## src/rtl/down_timer.sv

```systemverilog
// down_timer: programmable, loadable down-counter with one-shot and
// auto-reload modes. A start value is loaded, counted down to zero while
// running, and a one-cycle terminal-count pulse (tc) marks each expiry.
// Counting can be paused (HOLD) or aborted (back to IDLE with the count held).
// Starting with a zero count is rejected with a one-cycle err pulse.
// All outputs come straight from registers.

module down_timer #(
    parameter int WIDTH = 4
) (
    input  logic             clk,
    input  logic             reset,        // synchronous, active-low
    input  logic             load,
    input  logic [WIDTH-1:0] load_val,
    input  logic             start,
    input  logic             pause,
    input  logic             stop,
    input  logic             auto_reload,
    output logic [WIDTH-1:0] count,
    output logic             busy,
    output logic             tc,
    output logic             err
);

    typedef enum logic [1:0] {
        ST_IDLE = 2'd0,
        ST_RUN  = 2'd1,
        ST_HOLD = 2'd2
    } state_t;

    localparam logic [WIDTH-1:0] CNT_ZERO = {WIDTH{1'b0}};
    localparam logic [WIDTH-1:0] CNT_ONE  = {{(WIDTH-1){1'b0}}, 1'b1};

    // Saturating decrement: a zero count stays zero instead of wrapping.
    function automatic logic [WIDTH-1:0] sat_dec(input logic [WIDTH-1:0] val);
        logic [WIDTH-1:0] res;
        if (val == CNT_ZERO) begin
            res = CNT_ZERO;
        end else begin
            res = val - CNT_ONE;
        end
        return res;
    endfunction

    state_t           state_q, state_d;
    logic [WIDTH-1:0] count_q, count_d;
    logic [WIDTH-1:0] reload_q, reload_d;
    logic             busy_q, busy_d;
    logic             tc_q, tc_d;
    logic             err_q, err_d;

    // Next-state logic for the state, count, reload value and output pulses.
    always_comb begin
        state_d  = state_q;
        count_d  = count_q;
        reload_d = reload_q;
        tc_d     = 1'b0;
        err_d    = 1'b0;

        case (state_q)
            ST_IDLE: begin
                // load wins over start; stop and pause have no effect here
                if (load) begin
                    reload_d = load_val;
                    count_d  = load_val;
                end else if (start) begin
                    if (count_q != CNT_ZERO) begin
                        // no decrement on the start edge itself
                        state_d = ST_RUN;
                    end else begin
                        err_d = 1'b1;
                    end
                end else begin
                    state_d = ST_IDLE;
                end
            end

            ST_RUN: begin
                // priority: stop > pause > decrement; load is ignored
                if (stop) begin
                    state_d = ST_IDLE;
                end else if (pause) begin
                    state_d = ST_HOLD;
                end else if (count_q > CNT_ONE) begin
                    count_d = sat_dec(count_q);
                end else if (count_q == CNT_ONE) begin
                    // expiry edge: auto_reload is only looked at here
                    tc_d = 1'b1;
                    if (auto_reload && (reload_q != CNT_ZERO)) begin
                        count_d = reload_q;
                    end else begin
                        count_d = CNT_ZERO;
                        state_d = ST_IDLE;
                    end
                end else begin
                    // zero count while running cannot be reached; recover to IDLE
                    count_d = CNT_ZERO;
                    state_d = ST_IDLE;
                end
            end

            ST_HOLD: begin
                if (stop) begin
                    state_d = ST_IDLE;
                end else if (!pause) begin
                    // resume without decrementing on the release edge
                    state_d = ST_RUN;
                end else begin
                    state_d = ST_HOLD;
                end
            end

            default: begin
                state_d = ST_IDLE;
                count_d = CNT_ZERO;
            end
        endcase

        // busy is registered alongside the state it reflects
        if ((state_d == ST_RUN) || (state_d == ST_HOLD)) begin
            busy_d = 1'b1;
        end else begin
            busy_d = 1'b0;
        end
    end

    // State and output registers with synchronous active-low reset.
    always_ff @(posedge clk) begin
        if (!reset) begin
            state_q  <= ST_IDLE;
            count_q  <= CNT_ZERO;
            reload_q <= CNT_ZERO;
            busy_q   <= 1'b0;
            tc_q     <= 1'b0;
            err_q    <= 1'b0;
        end else begin
            state_q  <= state_d;
            count_q  <= count_d;
            reload_q <= reload_d;
            busy_q   <= busy_d;
            tc_q     <= tc_d;
            err_q    <= err_d;
        end
    end

    assign count = count_q;
    assign busy  = busy_q;
    assign tc    = tc_q;
    assign err   = err_q;

endmodule

```

## config.mk

```make
export PLATFORM = asap7
export DESIGN_NAME = down_timer
export DESIGN_NICKNAME = d
export VERILOG_FILES = /design/src/rtl/down_timer.sv
export SDC_FILE = /design/constraint.sdc
export NUM_CORES = 1
export LEC_CHECK = 0
export BUFFER_PORTS_ARGS = -buffer_cell BUFx4_ASAP7_75t_R
export CORE_MARGIN = 1
export CORE_UTILIZATION = 50
export CORNER = WC
export DETAILED_ROUTE_END_ITERATION = 12
export GPL_TIMING_DRIVEN = 0
export PLACE_DENSITY = 0.74
export SYNTH_ARGS = -nofsm -noshare
export SYNTH_HDL_FRONTEND = slang
export SYNTH_SLANG_ARGS = --single-unit
export TNS_END_PERCENT = 10
```

## constraint.sdc

```tcl
# times in ps, capacitances in fF
create_clock -name clk -period 360 [get_ports clk]
set_input_delay 54 -clock clk [delete_from_list [all_inputs] [get_ports clk]]
set_output_delay 54 -clock clk [all_outputs]
set_load 0.5 [all_outputs]
```

# Word level (Yosys, flattened, before mapping)
# Index checks and enable logic that the tools add are counted.
dict set report totals {
  regBits 13
  input_bits 11
  output_inout_bits 7
}
dict set report classes {
  n_addsub 1
  order_cmp 1
  eq_ne 8
  muxes 22
  n_bitwise 5
  reduce_logical 10
}
# op count
set ops {}
lappend ops {{$mux 4} 7}
lappend ops {{$mux 2} 10}
lappend ops {{$pmux 4 s3} 1}
lappend ops {{$reduce_bool 4->1} 2}
lappend ops {{$ne 2x2->1 const B} 3}
lappend ops {{$pmux 2 s3} 1}
lappend ops {{$not 1->1} 5}
lappend ops {{$reduce_or 5->1} 1}
lappend ops {{$eq 2x1->1 const B} 2}
lappend ops {{$eq 2x2->1 const B} 2}
lappend ops {{$eq 4x1->1 const B} 1}
lappend ops {{$gt 4x1->1 const B} 1}
lappend ops {{$logic_not 4->1} 1}
lappend ops {{$reduce_and 4->1} 1}
lappend ops {{$reduce_or 4->1} 1}
lappend ops {{$sub 4x1->4 const B} 1}
lappend ops {{$mux 1} 3}
lappend ops {{$logic_not 2->1} 1}
lappend ops {{$reduce_and 2->1} 1}
lappend ops {{$logic_and 1x1->1} 1}
lappend ops {{$logic_or 1x1->1} 1}

# Logic depth before layout (Yosys ltp)
# Gate-level depths: netlist of run 1.
dict set report logic_depth {
  word_depth 11
  mapped_depth 6
  ltp_nobuf 4
}

# Least setup slack after synthesis of run 1
# OpenSTA, ideal clock, no wires.
dict set report synth_timing {
  path_kind {flip-flop to flip-flop}
  startpoint {register state_q[0]}
  endpoint {register count_q[3], in the netlist count[3]}
  setup_ps 8.2
  arrival_time_ps 331.5
  required_time_ps 351.8
  slack_ps 20.3
  stages_incl_launch_ff 7
  cell_sequence {DFFHQNx1 -> INVx3 -> OA211x2 -> BUFx6f -> OR3x1 -> AO32x1 -> BUFx3}
}
dict set report synth_via {
  elab_chain_cells 3
}
# element line_no
set synth_lines {}
lappend synth_lines {{start, declared} 45} ;# state_t state_q, state_d;
lappend synth_lines {{start signal, assigned} 137} ;# state_q <= state_d;
lappend synth_lines {{$eq 2x1->1 (tied with other cells)} 60} ;# case (state_q)
lappend synth_lines {{$ne 2x2->1 (no line) or $not 1->1 (tied branches)} -}
lappend synth_lines {{$reduce_and 4->1 (no line)} -}
lappend synth_lines {{end signal, assigned} 138} ;# count_q <= count_d;
lappend synth_lines {{end, declared} 46} ;# logic [WIDTH-1:0] count_q, count_d;
# Parallel ways exist; a longest one is shown, timed or not.
# A chain may end at the register's enable or synchronous reset.

# Worst setup path after layout of run 1
dict set report layout_timing {
  startpoint {register count_q[1], in the netlist count[1]}
  endpoint {register count_q[3], in the netlist count[3]}
}
dict set report layout_via {
  elab_chain_cells 6
}
# element line_no
set layout_lines {}
lappend layout_lines {{$sub 4x1->4 (tied with other cells)} 40} ;# res = val - CNT_ONE;
lappend layout_lines {{$mux 4 (on tied branches)} {37, 86}}
lappend layout_lines {{$mux 4 (*)} 84} ;# end else if (count_q > CNT_ONE) begin
lappend layout_lines {{$mux 4 (*)} 82} ;# end else if (pause) begin
lappend layout_lines {{$mux 4 (*)} 80} ;# if (stop) begin
lappend layout_lines {{$pmux 4 s3 (*)} 60}
# Mark *: on every way between the ends. The rest lies on a longest branch, timed or not. The select of a mux whose other input is x is not followed.

==> results of run 1 <==
[cell usage in the layout, fill, tap and decap left out, types with 3 or more instances in the layout]
cell / count
AO21x1: 5
AOI211x1: 3
AOI221x1: 3
BUFx2: 12
OA211x2: 5
INVx1: 13
NAND2x1: 5
OR3x1: 4
BUFx4: 17
DFFHQNx1: 13
OR5x1: 4
AND3x1: 4
[tightest hold or removal path, cell delays in order]
cell	delay, ps
BUFx4	31
OR5x1	27
INVx1	10
[kinds of logic (layout without fill, tap and decap cells)]
| logic type | count (synthesis) | in the layout | share of synthesized area (%) |
|---|---|---|---|
| buffers and inverters | 26 | 48 | 13.5 |
| AO/OA/AOI/OAI | 25 | 25 | 27.9 |
| flip-flops | 13 | 13 | 31.6 |
| XOR/XNOR | 1 | 1 | 1.33 |
| AND/OR/NAND/NOR | 30 | 30 | 25.7 |
[layer usage]
| layer | vias up | wire length [um] |
|---|---|---|
| M5 | 0 | 11 |
| M2 | 498 | 89 |
| M6 | 0 | 0 |
| M3 | 70 | 103 |
| M1 | 381 | - |
| M4 | 12 | 23 |
| M7 | - | 0 |
[worst paths after layout]
check                               from       end  cells past startpoint
worst min-delay path                stop        tc                      3
worst max register to register  count[1]  count[3]                      6
worst min register to register  count[1]  count[1]                      2
worst max-delay path            count[1]  count[3]                      6
[per-stage QoR]
stage / cell area (um^2) / worst slack, ps / total power [mW]
6_report: 15.1 / 12.3 / 0.0858
4_1_cts: 15.0 / 5.05 / 0.0859
5_1_grt: 15.1 / 5.90 / 0.0885
2_1_floorplan: 12.0 / 20.3 / 0.0594
3_5_place_dp: 14.7 / 7.03 / 0.0667
3_3_place_gp: 14.7 / 7.96 / 0.0666
[state kept, by name (all words and copies together), names as in the netlist]
signal    flops
busy          1
count         4
err           1
reload_q      4
state_q       2
tc            1
[final cells by class]
| cell class | instances | area (um^2) | share of cell area, % |
|---|---|---|---|
| sequential | 13 | 3.79 | 25.1 |
| inverter | 16 | 0.758 | 5.02 |
| timing repair buffer | 18 | 1.81 | 12.0 |
| tap | 34 | 0.991 | 6.56 |
| buffer | 10 | 0.860 | 5.69 |
| multi-input combinational | 56 | 6.60 | 43.7 |
| clock buffer | 4 | 0.292 | 1.93 |
[repair_timing]
| action | CTS | global route |
|---|---|---|
| setup buffers | 0 | 1 |
| setup endpoints to repair | 0 | 1 |
| hold buffers | 0 | 0 |
[where the power goes]
| group | internal [mW] | total [mW] | switching (mW) |
|---|---|---|---|
| logic | 0.0141 | 0.0275 | 0.0132 |
| clock network | 0.00876 | 0.0200 | 0.0112 |
| registers | 0.0367 | 0.0383 | 0.00155 |
==> qor.yml, run 1 <==
worst_setup_path:
  ff2ff_setup_slack_ps: 12
  crit_arrival_ps: 393
  crit_required_ps: 406
  cpLargestDelayFamily: "simple AND/OR/NAND/NOR gates"
  startpoint_type: "flip-flop"
  cpMostUsedCell: "AO32x1"
  cpMaxStageDelayCell: "DFFHQNx1"
  cpPeakStageDelay_ps: 80
  crit_path_end_kind: "flip-flop"
  crit_type: "flip-flop to flip-flop"
  crit_chain: "BUFx2 -> AND3x1 -> AND4x1 -> AO32x1 -> AO32x1 -> BUFx3"
  path_buf_inv: 2
  crit_fanout: 6
timing:
  finalHoldViolCount: 0
  period_needed_ps: 348
  skew_ps: 4.43
  worst_slew_pin_slew_ps: 116
  timing.hold.ws_ps: 35.4
  rsz0062_at_grt: "false"
  drv_slew: 0
  max_freq_ghz: 2.88
  tns_ps: 0
  period_share_pct: 96.6
  setup_violations: 0
  slew_headroom_pct: 63.7
synthesis:
  syn-cell-area_um2: 12.0
  synth_commonest_cells: "DFFHQNx1, INVx1, BUFx2"
  synth_area_leaders: "DFFHQNx1, AOI221x1, OA211x2"
  synth-async-reset-ratio_pct: 0
  synth_top_area_share_pct: 31.6
  synth-main-ff-cell: "DFFHQNx1"
  yosysWarnings: 1
  syn_inst: 95
  ys_seq_elements: 13
  synth_nets: 106
  synth_top_area_cell: "DFFHQNx1"
  yosysSeqAreaShare_pct: 31.6
  postSynthAreaPerCell_um2: 0.126
  synthDistinctLibCells: 30
cells_and_area:
  syn_to_final_growth_pct: 25.7
  final_cells: 151
  antenna-diode-count: 0
  nets: 129
  layout-drive-gt1-share_pct: 41.0
  final_util_pct: 67.7
  fill_cells: 125
global_routing:
  busiest_layer: "M2"
  grt_use_m2_pct: 14.1
  use_m4_pct: 2.06
  use_m3_pct: 9.88
  globalRouteOverflowTotal: 0
  grt_pass1_wl_um: 366
  grt_pass1_vias: 832
  grt_usage_pct: 5.91
  grt_max_degree: 11
route:
  wl_um: 228
  vias: 961
  route.detailed.drc: 0
  via_per_inst: 6.36
  drt_iter0_drc: 25
  wl_per_cell_um: 1.51
  firstDrtPassIters: 2
  drtAntennaViolNets: 0
die:
  io_pins: 18
  core_um2: 22.3
  die_w_um: 6.90
  dieArea_um2: 47.6
  start_util_pct: 53.9
  die_h_um: 6.90
  rows: 17
cts:
  clk_latency_ps: 62
  cts_buffer_depth: 2
  cts_sinks: 13
  clk_pin_slew_ps: 38
  cts_buffers: 3
  tritoncts: "built"
  cts_resized: 0
  htreeDepth: 1
  cts_root_buffer: "BUFx2"
outcome:
  run_status: "completed"
power_and_ir_drop:
  peakVddDrop_v: 0.00270
  p_per_area_nw_per_um2: 5680
  leakagePower_nw: 180
hold_path:
  hold_class: "primary input to flip-flop"
placement:
  dp_cells: 146
  gp_congestion: 0.481
  dp_hpwl_um: 170
  io_buffer_count: 17
job:
  cap_violations: 0
(Power assumes the default switching activity.)
==> run 2: changes to the inputs <==
--- a/config.mk
+++ b/config.mk
@@ -5,13 +5,13 @@
 export SDC_FILE = /design/constraint.sdc
 export NUM_CORES = 1
 export LEC_CHECK = 0
-export BUFFER_PORTS_ARGS = -buffer_cell BUFx4_ASAP7_75t_R
 export CORE_MARGIN = 1
 export CORE_UTILIZATION = 50
 export CORNER = WC
 export DETAILED_ROUTE_END_ITERATION = 12
+export DONT_BUFFER_PORTS = 1
 export GPL_TIMING_DRIVEN = 0
-export PLACE_DENSITY = 0.74
+export PLACE_DENSITY = 0.68
 export SYNTH_ARGS = -nofsm -noshare
 export SYNTH_HDL_FRONTEND = slang
 export SYNTH_SLANG_ARGS = --single-unit
==> run 2 against run 1 <==
Routed wire length decreased by 6.6%. Setup slack lost 0.39 ps. Critical path depth is the same. Sequential share of layout area grew 2.8 points. Utilization is 6.8 points lower. Maximum frequency is 0.11% lower. First-iteration DRC count rose by 4.0%. Final cell count decreased by 9.3%. Cell area fell by 10%. Global-route usage decreased by 0.28 points. Power shrank 6.5%. Critical endpoint unchanged. Largest power group unchanged. Highest routed layer unchanged.
==> qor.yml, run 2 (synthesized netlist as in run 1, its figures left out) <==
timing:
  tns_ps: 0  # unchanged
  skew_ps: 4.30  # was 4.43 ps
  finalHoldViolCount: 0  # unchanged
  period_share_pct: 96.7  # was 96.6%
  timing.hold.ws_ps: 6.66  # was 35.4 ps
  period_needed_ps: 348  # about the same
  setup_violations: 0  # unchanged
  max_freq_ghz: 2.87  # was 2.88 GHz
  worst_slew_pin_slew_ps: 111  # was 116 ps
  slew_headroom_pct: 65.2  # was 63.7%
  drv_slew: 0  # unchanged
  rsz0062_at_grt: "false"  # unchanged
route:
  wl_m3_um: 97  # was 103 um
  m2_length_um: 78  # was 89 um
  wl_per_cell_um: 1.55  # was 1.51 um
  drt_iter0_drc: 26  # was 25
  drtAntennaViolNets: 0  # unchanged
  wl_um: 213  # was 228 um
  route.detailed.drc: 0  # unchanged
  vias: 856  # was 961
  via_per_inst: 6.25  # was 6.36
  top_layer: "M5"  # unchanged
  firstDrtPassIters: 3  # was 2
  m4WireLength_um: 26  # was 23 um
cts:
  cts_resized: 0  # unchanged
  cts_buffers: 3  # unchanged
  htreeDepth: 1  # unchanged
  cts_root_buffer: "BUFx2"  # unchanged
  clk_latency_ps: 61  # was 62 ps
  clk_pin_slew_ps: 37  # was 38 ps
  cts_sinks: 13  # unchanged
  cts_buffer_depth: 2  # unchanged
  tritoncts: "built"  # unchanged
worst_setup_path:
  startpoint_type: "flip-flop"  # unchanged
  r2r_cells: 6  # unchanged
  crit_chain: "INVx3 -> OA211x2 -> BUFx6f -> OR3x1 -> AO32x1 -> BUFx3"  # was BUFx2 -> AND3x1 -> AND4x1 -> AO32x1 -> AO32x1 -> BUFx3
  crit_required_ps: 420  # was 406 ps
  crit_path_end_kind: "flip-flop"  # unchanged
  crit_type: "flip-flop to flip-flop"  # unchanged
  cpMaxStageDelayCell: "DFFHQNx1"  # unchanged
  cpPeakStageDelay_ps: 106  # was 80 ps
  crit_fanout: 6  # unchanged
  crit_arrival_ps: 408  # was 393 ps
placement:
  io_buffer_count: 0  # was 17
  placed_cell_area_um2: 13.0  # was 14.7 um^2
  dp_hpwl_um: 162  # was 170 um
  gp_congestion: 0.505  # was 0.481
die:
  core_um2: 22.3  # unchanged
  io_pins: 18  # unchanged
  start_util_pct: 53.9  # unchanged
  die_w_um: 6.90  # unchanged
  dieArea_um2: 47.6  # unchanged
  rows: 17  # unchanged
  die_h_um: 6.90  # unchanged
power_and_ir_drop:
  p_per_area_nw_per_um2: 5910  # was 5680 nW/um^2
  peakVddDrop_v: 0.00246  # was 0.00270 V
  swShare_pct: 29.8  # was 30.3%
  p_switching_mw: 0.0239  # was 0.0260 mW
  finalPower_mw: 0.0802  # was 0.0858 mW
  internal_power_mw: 0.0562  # was 0.0596 mW
  leakagePower_nw: 145  # was 180 nW
  clock_power_share_pct: 24.2  # was 23.3%
  comb_power_share_pct: 28.0  # was 32.1%
  power_frac_seq_pct: 47.9  # was 44.6%
outcome:
  run_status: "completed"  # unchanged
cells_and_area:
  antenna-diode-count: 0  # unchanged
  final_area_um2: 13.6  # was 15.1 um^2
  syn_to_final_growth_pct: 13.1  # was 25.7%
  final_cell_mix: "BUFx2, INVx1, DFFHQNx1"  # was BUFx4, INVx1, DFFHQNx1, BUFx2
  layout-drive-gt1-share_pct: 33.0  # was 41.0%
  final_common_cell: "BUFx2"  # was BUFx4
  nets: 115  # was 129
global_routing:
  grt_pass1_wl_um: 345  # was 366 um
  globalRouteOverflowTotal: 0  # unchanged
  grt_max_degree: 11  # unchanged
  grt_pass1_vias: 796  # was 832
  grt_usage_pct: 5.62  # was 5.91%
hold_path:
  hold_class: "primary input to flip-flop"  # unchanged
  hold_depth: 2  # was 3
job:
  cap_violations: 0  # unchanged
## run 2: power by group through the flow
stage | clock [mW] | combinational, mW | sequential (mW)
final | 0.0194 | 0.0224 | 0.0384
after global routing | 0.0209 | 0.0236 | 0.0385
after detailed placement | 0 | 0.0217 | 0.0397
after floorplan | 0 | 0.0200 | 0.0394
after CTS | 0.0201 | 0.0222 | 0.0384
after global placement | 0 | 0.0218 | 0.0396
## run 2: layout make-up
type	count	area, um^2
clock buffer	4	0.292
inverter	16	0.758
timing repair buffer	4	0.292
fill	134	8.72
sequential	13	3.79
multi-input combinational	56	6.60
tap	34	0.991
buffer	10	0.860
## run 2: through the flow
step,util (%),instances,setup slack [ps]
floorplan,-,95,20.3
global placement,58.3,129,7.17
detailed placement,58.3,129,8.17
CTS,60.3,135,1.28
global route,60.9,137,2.63
finish,60.9,137,11.9
## run 2: worst max-delay path, delay by kind of cell (launching register included)
kind | cells | cell delay, ps
compound gates | 2 | 111
flops | 1 | 106
buf+inv | 3 | 87
simple gates | 1 | 41
## run 2: layer usage
metal | vias to the layer above | track usage, %
M1 | 353 | -
M2 | 443 | 12.0
M6 | 0 | 0
M3 | 50 | 10.2
M4 | 10 | 2.57
M7 | - | 0
M5 | 0 | 2.98
## run 2: repair_timing
action                                  in CTS  in global routing
setup buffers                                0                  2
endpoints found under the setup margin       0                  1
hold endpoints to repair                     2                  0
hold buffers                                 2                  0
## run 2: path summary, 6_finish.rpt
path,slack (ps),to,from
worst max register to register,12,count[3],state_q[0]
worst max-delay path,12,count[3],state_q[0]
worst min register to register,124,count[1],count[1]
worst min-delay path,7,busy,stop
==> run 3: changes to the inputs <==
==> constraint.sdc (replaced) <==
# times in ps, capacitances in fF
create_clock -name clk -period 425 [get_ports clk]
set_input_delay 63.75 -clock clk [delete_from_list [all_inputs] [get_ports clk]]
set_output_delay 63.75 -clock clk [all_outputs]
set_load 0.5 [all_outputs]
==> run 3 against run 2 <==
Setup slack better by 50 ps. Hold slack hardly changed. Register-to-register slack better by 50 ps. Combinational power is 18% lower. Via count is 0.93% higher. First-iteration DRC count is 3.8% higher. Maximum frequency is 4.1% lower. Die area stayed put. Clock power is 14% lower. Sequential share of layout area is 0.61 points higher. Critical path type unchanged. Largest cell class unchanged.
==> qor.yml, run 3 (synthesized netlist as in run 1, its figures left out) <==
cells_and_area:
  nets: 111  # was 115
  seqCellArea_um2: 3.79  # unchanged
  final_cell_mix: "INVx1, DFFHQNx1, BUFx2"  # was BUFx2, INVx1, DFFHQNx1
  layout-drive-gt1-share_pct: 30.3  # was 33.0%
  final_area_um2: 13.3  # was 13.6 um^2
  fill_cells: 136  # was 134
  antenna-diode-count: 0  # unchanged
  syn_to_final_growth_pct: 10.7  # was 13.1%
  multiInputGateArea_um2: 6.60  # unchanged
worst_setup_path:
  startpoint_type: "flip-flop"  # unchanged
  ff2ff_setup_slack_ps: 62  # was 12 ps
  reg2reg_to: "count[3]"  # unchanged
  crit_fanout: 8  # was 6
  r2r-start: "state_q[0]"  # unchanged
  r2r_cells: 6  # unchanged
  crit_path_end_kind: "flip-flop"  # unchanged
  crit_arrival_ps: 423  # was 408 ps
  crit_required_ps: 485  # was 420 ps
  crit_type: "flip-flop to flip-flop"  # unchanged
cts:
  cts_resized: 0  # unchanged
  postCtsSetupBuffers: 0  # unchanged
  htreeDepth: 1  # unchanged
  tritoncts: "built"  # unchanged
  clk_pin_slew_ps: 38  # was 37 ps
  cts_root_buffer: "BUFx2"  # unchanged
  cts_buffer_depth: 2  # unchanged
  cts_hold_buf: 0  # was 2
  cts_buffers: 3  # unchanged
  clk_latency_ps: 61  # about the same
  cts_sinks: 13  # unchanged
die:
  start_util_pct: 53.9  # unchanged
  core_um2: 22.3  # unchanged
  rows: 17  # unchanged
  dieArea_um2: 47.6  # unchanged
  die_h_um: 6.90  # unchanged
  io_pins: 18  # unchanged
  die_w_um: 6.90  # unchanged
power_and_ir_drop:
  p_per_area_nw_per_um2: 5080  # was 5910 nW/um^2
  peakVddDrop_v: 0.00208  # was 0.00246 V
  leakagePower_nw: 140  # was 145 nW
timing:
  rsz0062_at_grt: "false"  # unchanged
  finalHoldViolCount: 0  # unchanged
  timing.hold.ws_ps: 6.66  # about the same
  period_share_pct: 85.4  # was 96.7%
  drv_slew: 0  # unchanged
  max_freq_ghz: 2.76  # was 2.87 GHz
  slew_headroom_pct: 64.4  # was 65.2%
  worst_slew_pin_slew_ps: 114  # was 111 ps
  skew_ps: 4.82  # was 4.30 ps
  tns_ps: 0  # unchanged
  setup_violations: 0  # unchanged
  period_needed_ps: 363  # was 348 ps
job:
  cap_violations: 0  # unchanged
global_routing:
  globalRouteOverflowTotal: 0  # unchanged
  grt_usage_pct: 5.53  # was 5.62%
  grt_max_degree: 11  # unchanged
  grt_pass1_vias: 783  # was 796
  grt_pass1_wl_um: 339  # was 345 um
route:
  drtAntennaViolNets: 0  # unchanged
  wl_um: 207  # was 213 um
  firstDrtPassIters: 2  # was 3
  via_per_inst: 6.50  # was 6.25
  vias: 864  # was 856
  drt_iter0_drc: 27  # was 26
  wl_per_cell_um: 1.56  # was 1.55 um
  route.detailed.drc: 0  # unchanged
placement:
  io_buffer_count: 0  # unchanged
  gp_congestion: 0.505  # unchanged
  dp_hpwl_um: 162  # unchanged
  placed_cell_area_um2: 13.0  # unchanged
outcome:
  run_status: "completed"  # unchanged
hold_path:
  min_from: "pause"  # was stop
  hold_end: "busy"  # unchanged
  hold_class: "primary input to flip-flop"  # unchanged
  hold_depth: 2  # unchanged
## run 3: changes by cell type in the layout (fill, tap and decap cells not counted)
| cell | before | now |
|---|---|---|
| BUFx2 | 15 | 11 |
## run 3: worst max-delay path: stages, from the launching register on
cell and delay [ps]:
DFFHQNx1 109, INVx3 35, OA211x2 66, BUFx6f 32, OR3x1 41, AO32x1 48, BUFx3 28
## run 3: worst max path at each step
stage          cells after the start       end  slack, ps       start
2_1_floorplan                      6  count[3]         85  state_q[0]
3_3_place_gp                       6  count[3]         72  state_q[0]
3_5_place_dp                       6  count[3]         73  state_q[0]
4_1_cts                            6  count[3]         66  state_q[0]
5_1_grt                            6  count[3]         57  state_q[0]
6_report                           6  count[3]         62  state_q[0]
## run 3: area by class of cell
cell class / instances / share of cell area, %
Tap cell: 34 / 7.46
Buffer: 10 / 6.47
Inverter: 16 / 5.70
Multi-Input combinational cell: 56 / 49.7
Sequential cell: 13 / 28.5
Clock buffer: 4 / 2.19
## run 3: power by group
group / switching, mW / internal (mW) / leakage [nW]
Combinational: 0.00963 / 0.00868 / 101
Sequential: 0.00138 / 0.0311 / 35.5
Clock: 0.00920 / 0.00742 / 3.77
## run 3: through the flow
| step | instances | worst slack, ps | util (%) | total power, mW |
|---|---|---|---|---|
| after floorplan | 95 | 85.3 | - | 0.0503 |
| after global placement | 129 | 72.2 | 58.3 | 0.0520 |
| after detailed placement | 129 | 73.2 | 58.3 | 0.0520 |
| after CTS | 133 | 66.3 | 59.6 | 0.0680 |
| after global routing | 133 | 56.7 | 59.6 | 0.0697 |
| final | 133 | 62.2 | 59.6 | 0.0676 |
## run 3: per-layer routing
layer	wire length [um]	vias to the layer above	share of wire [%]	global-route usage, %
M7	0	-	0	0
M6	0	0	0	0
M5	10	0	4.8	2.80
M4	26	10	13	2.57
M3	92	66	44	10.1
M2	77	443	37	11.8
M1	-	345	-	-
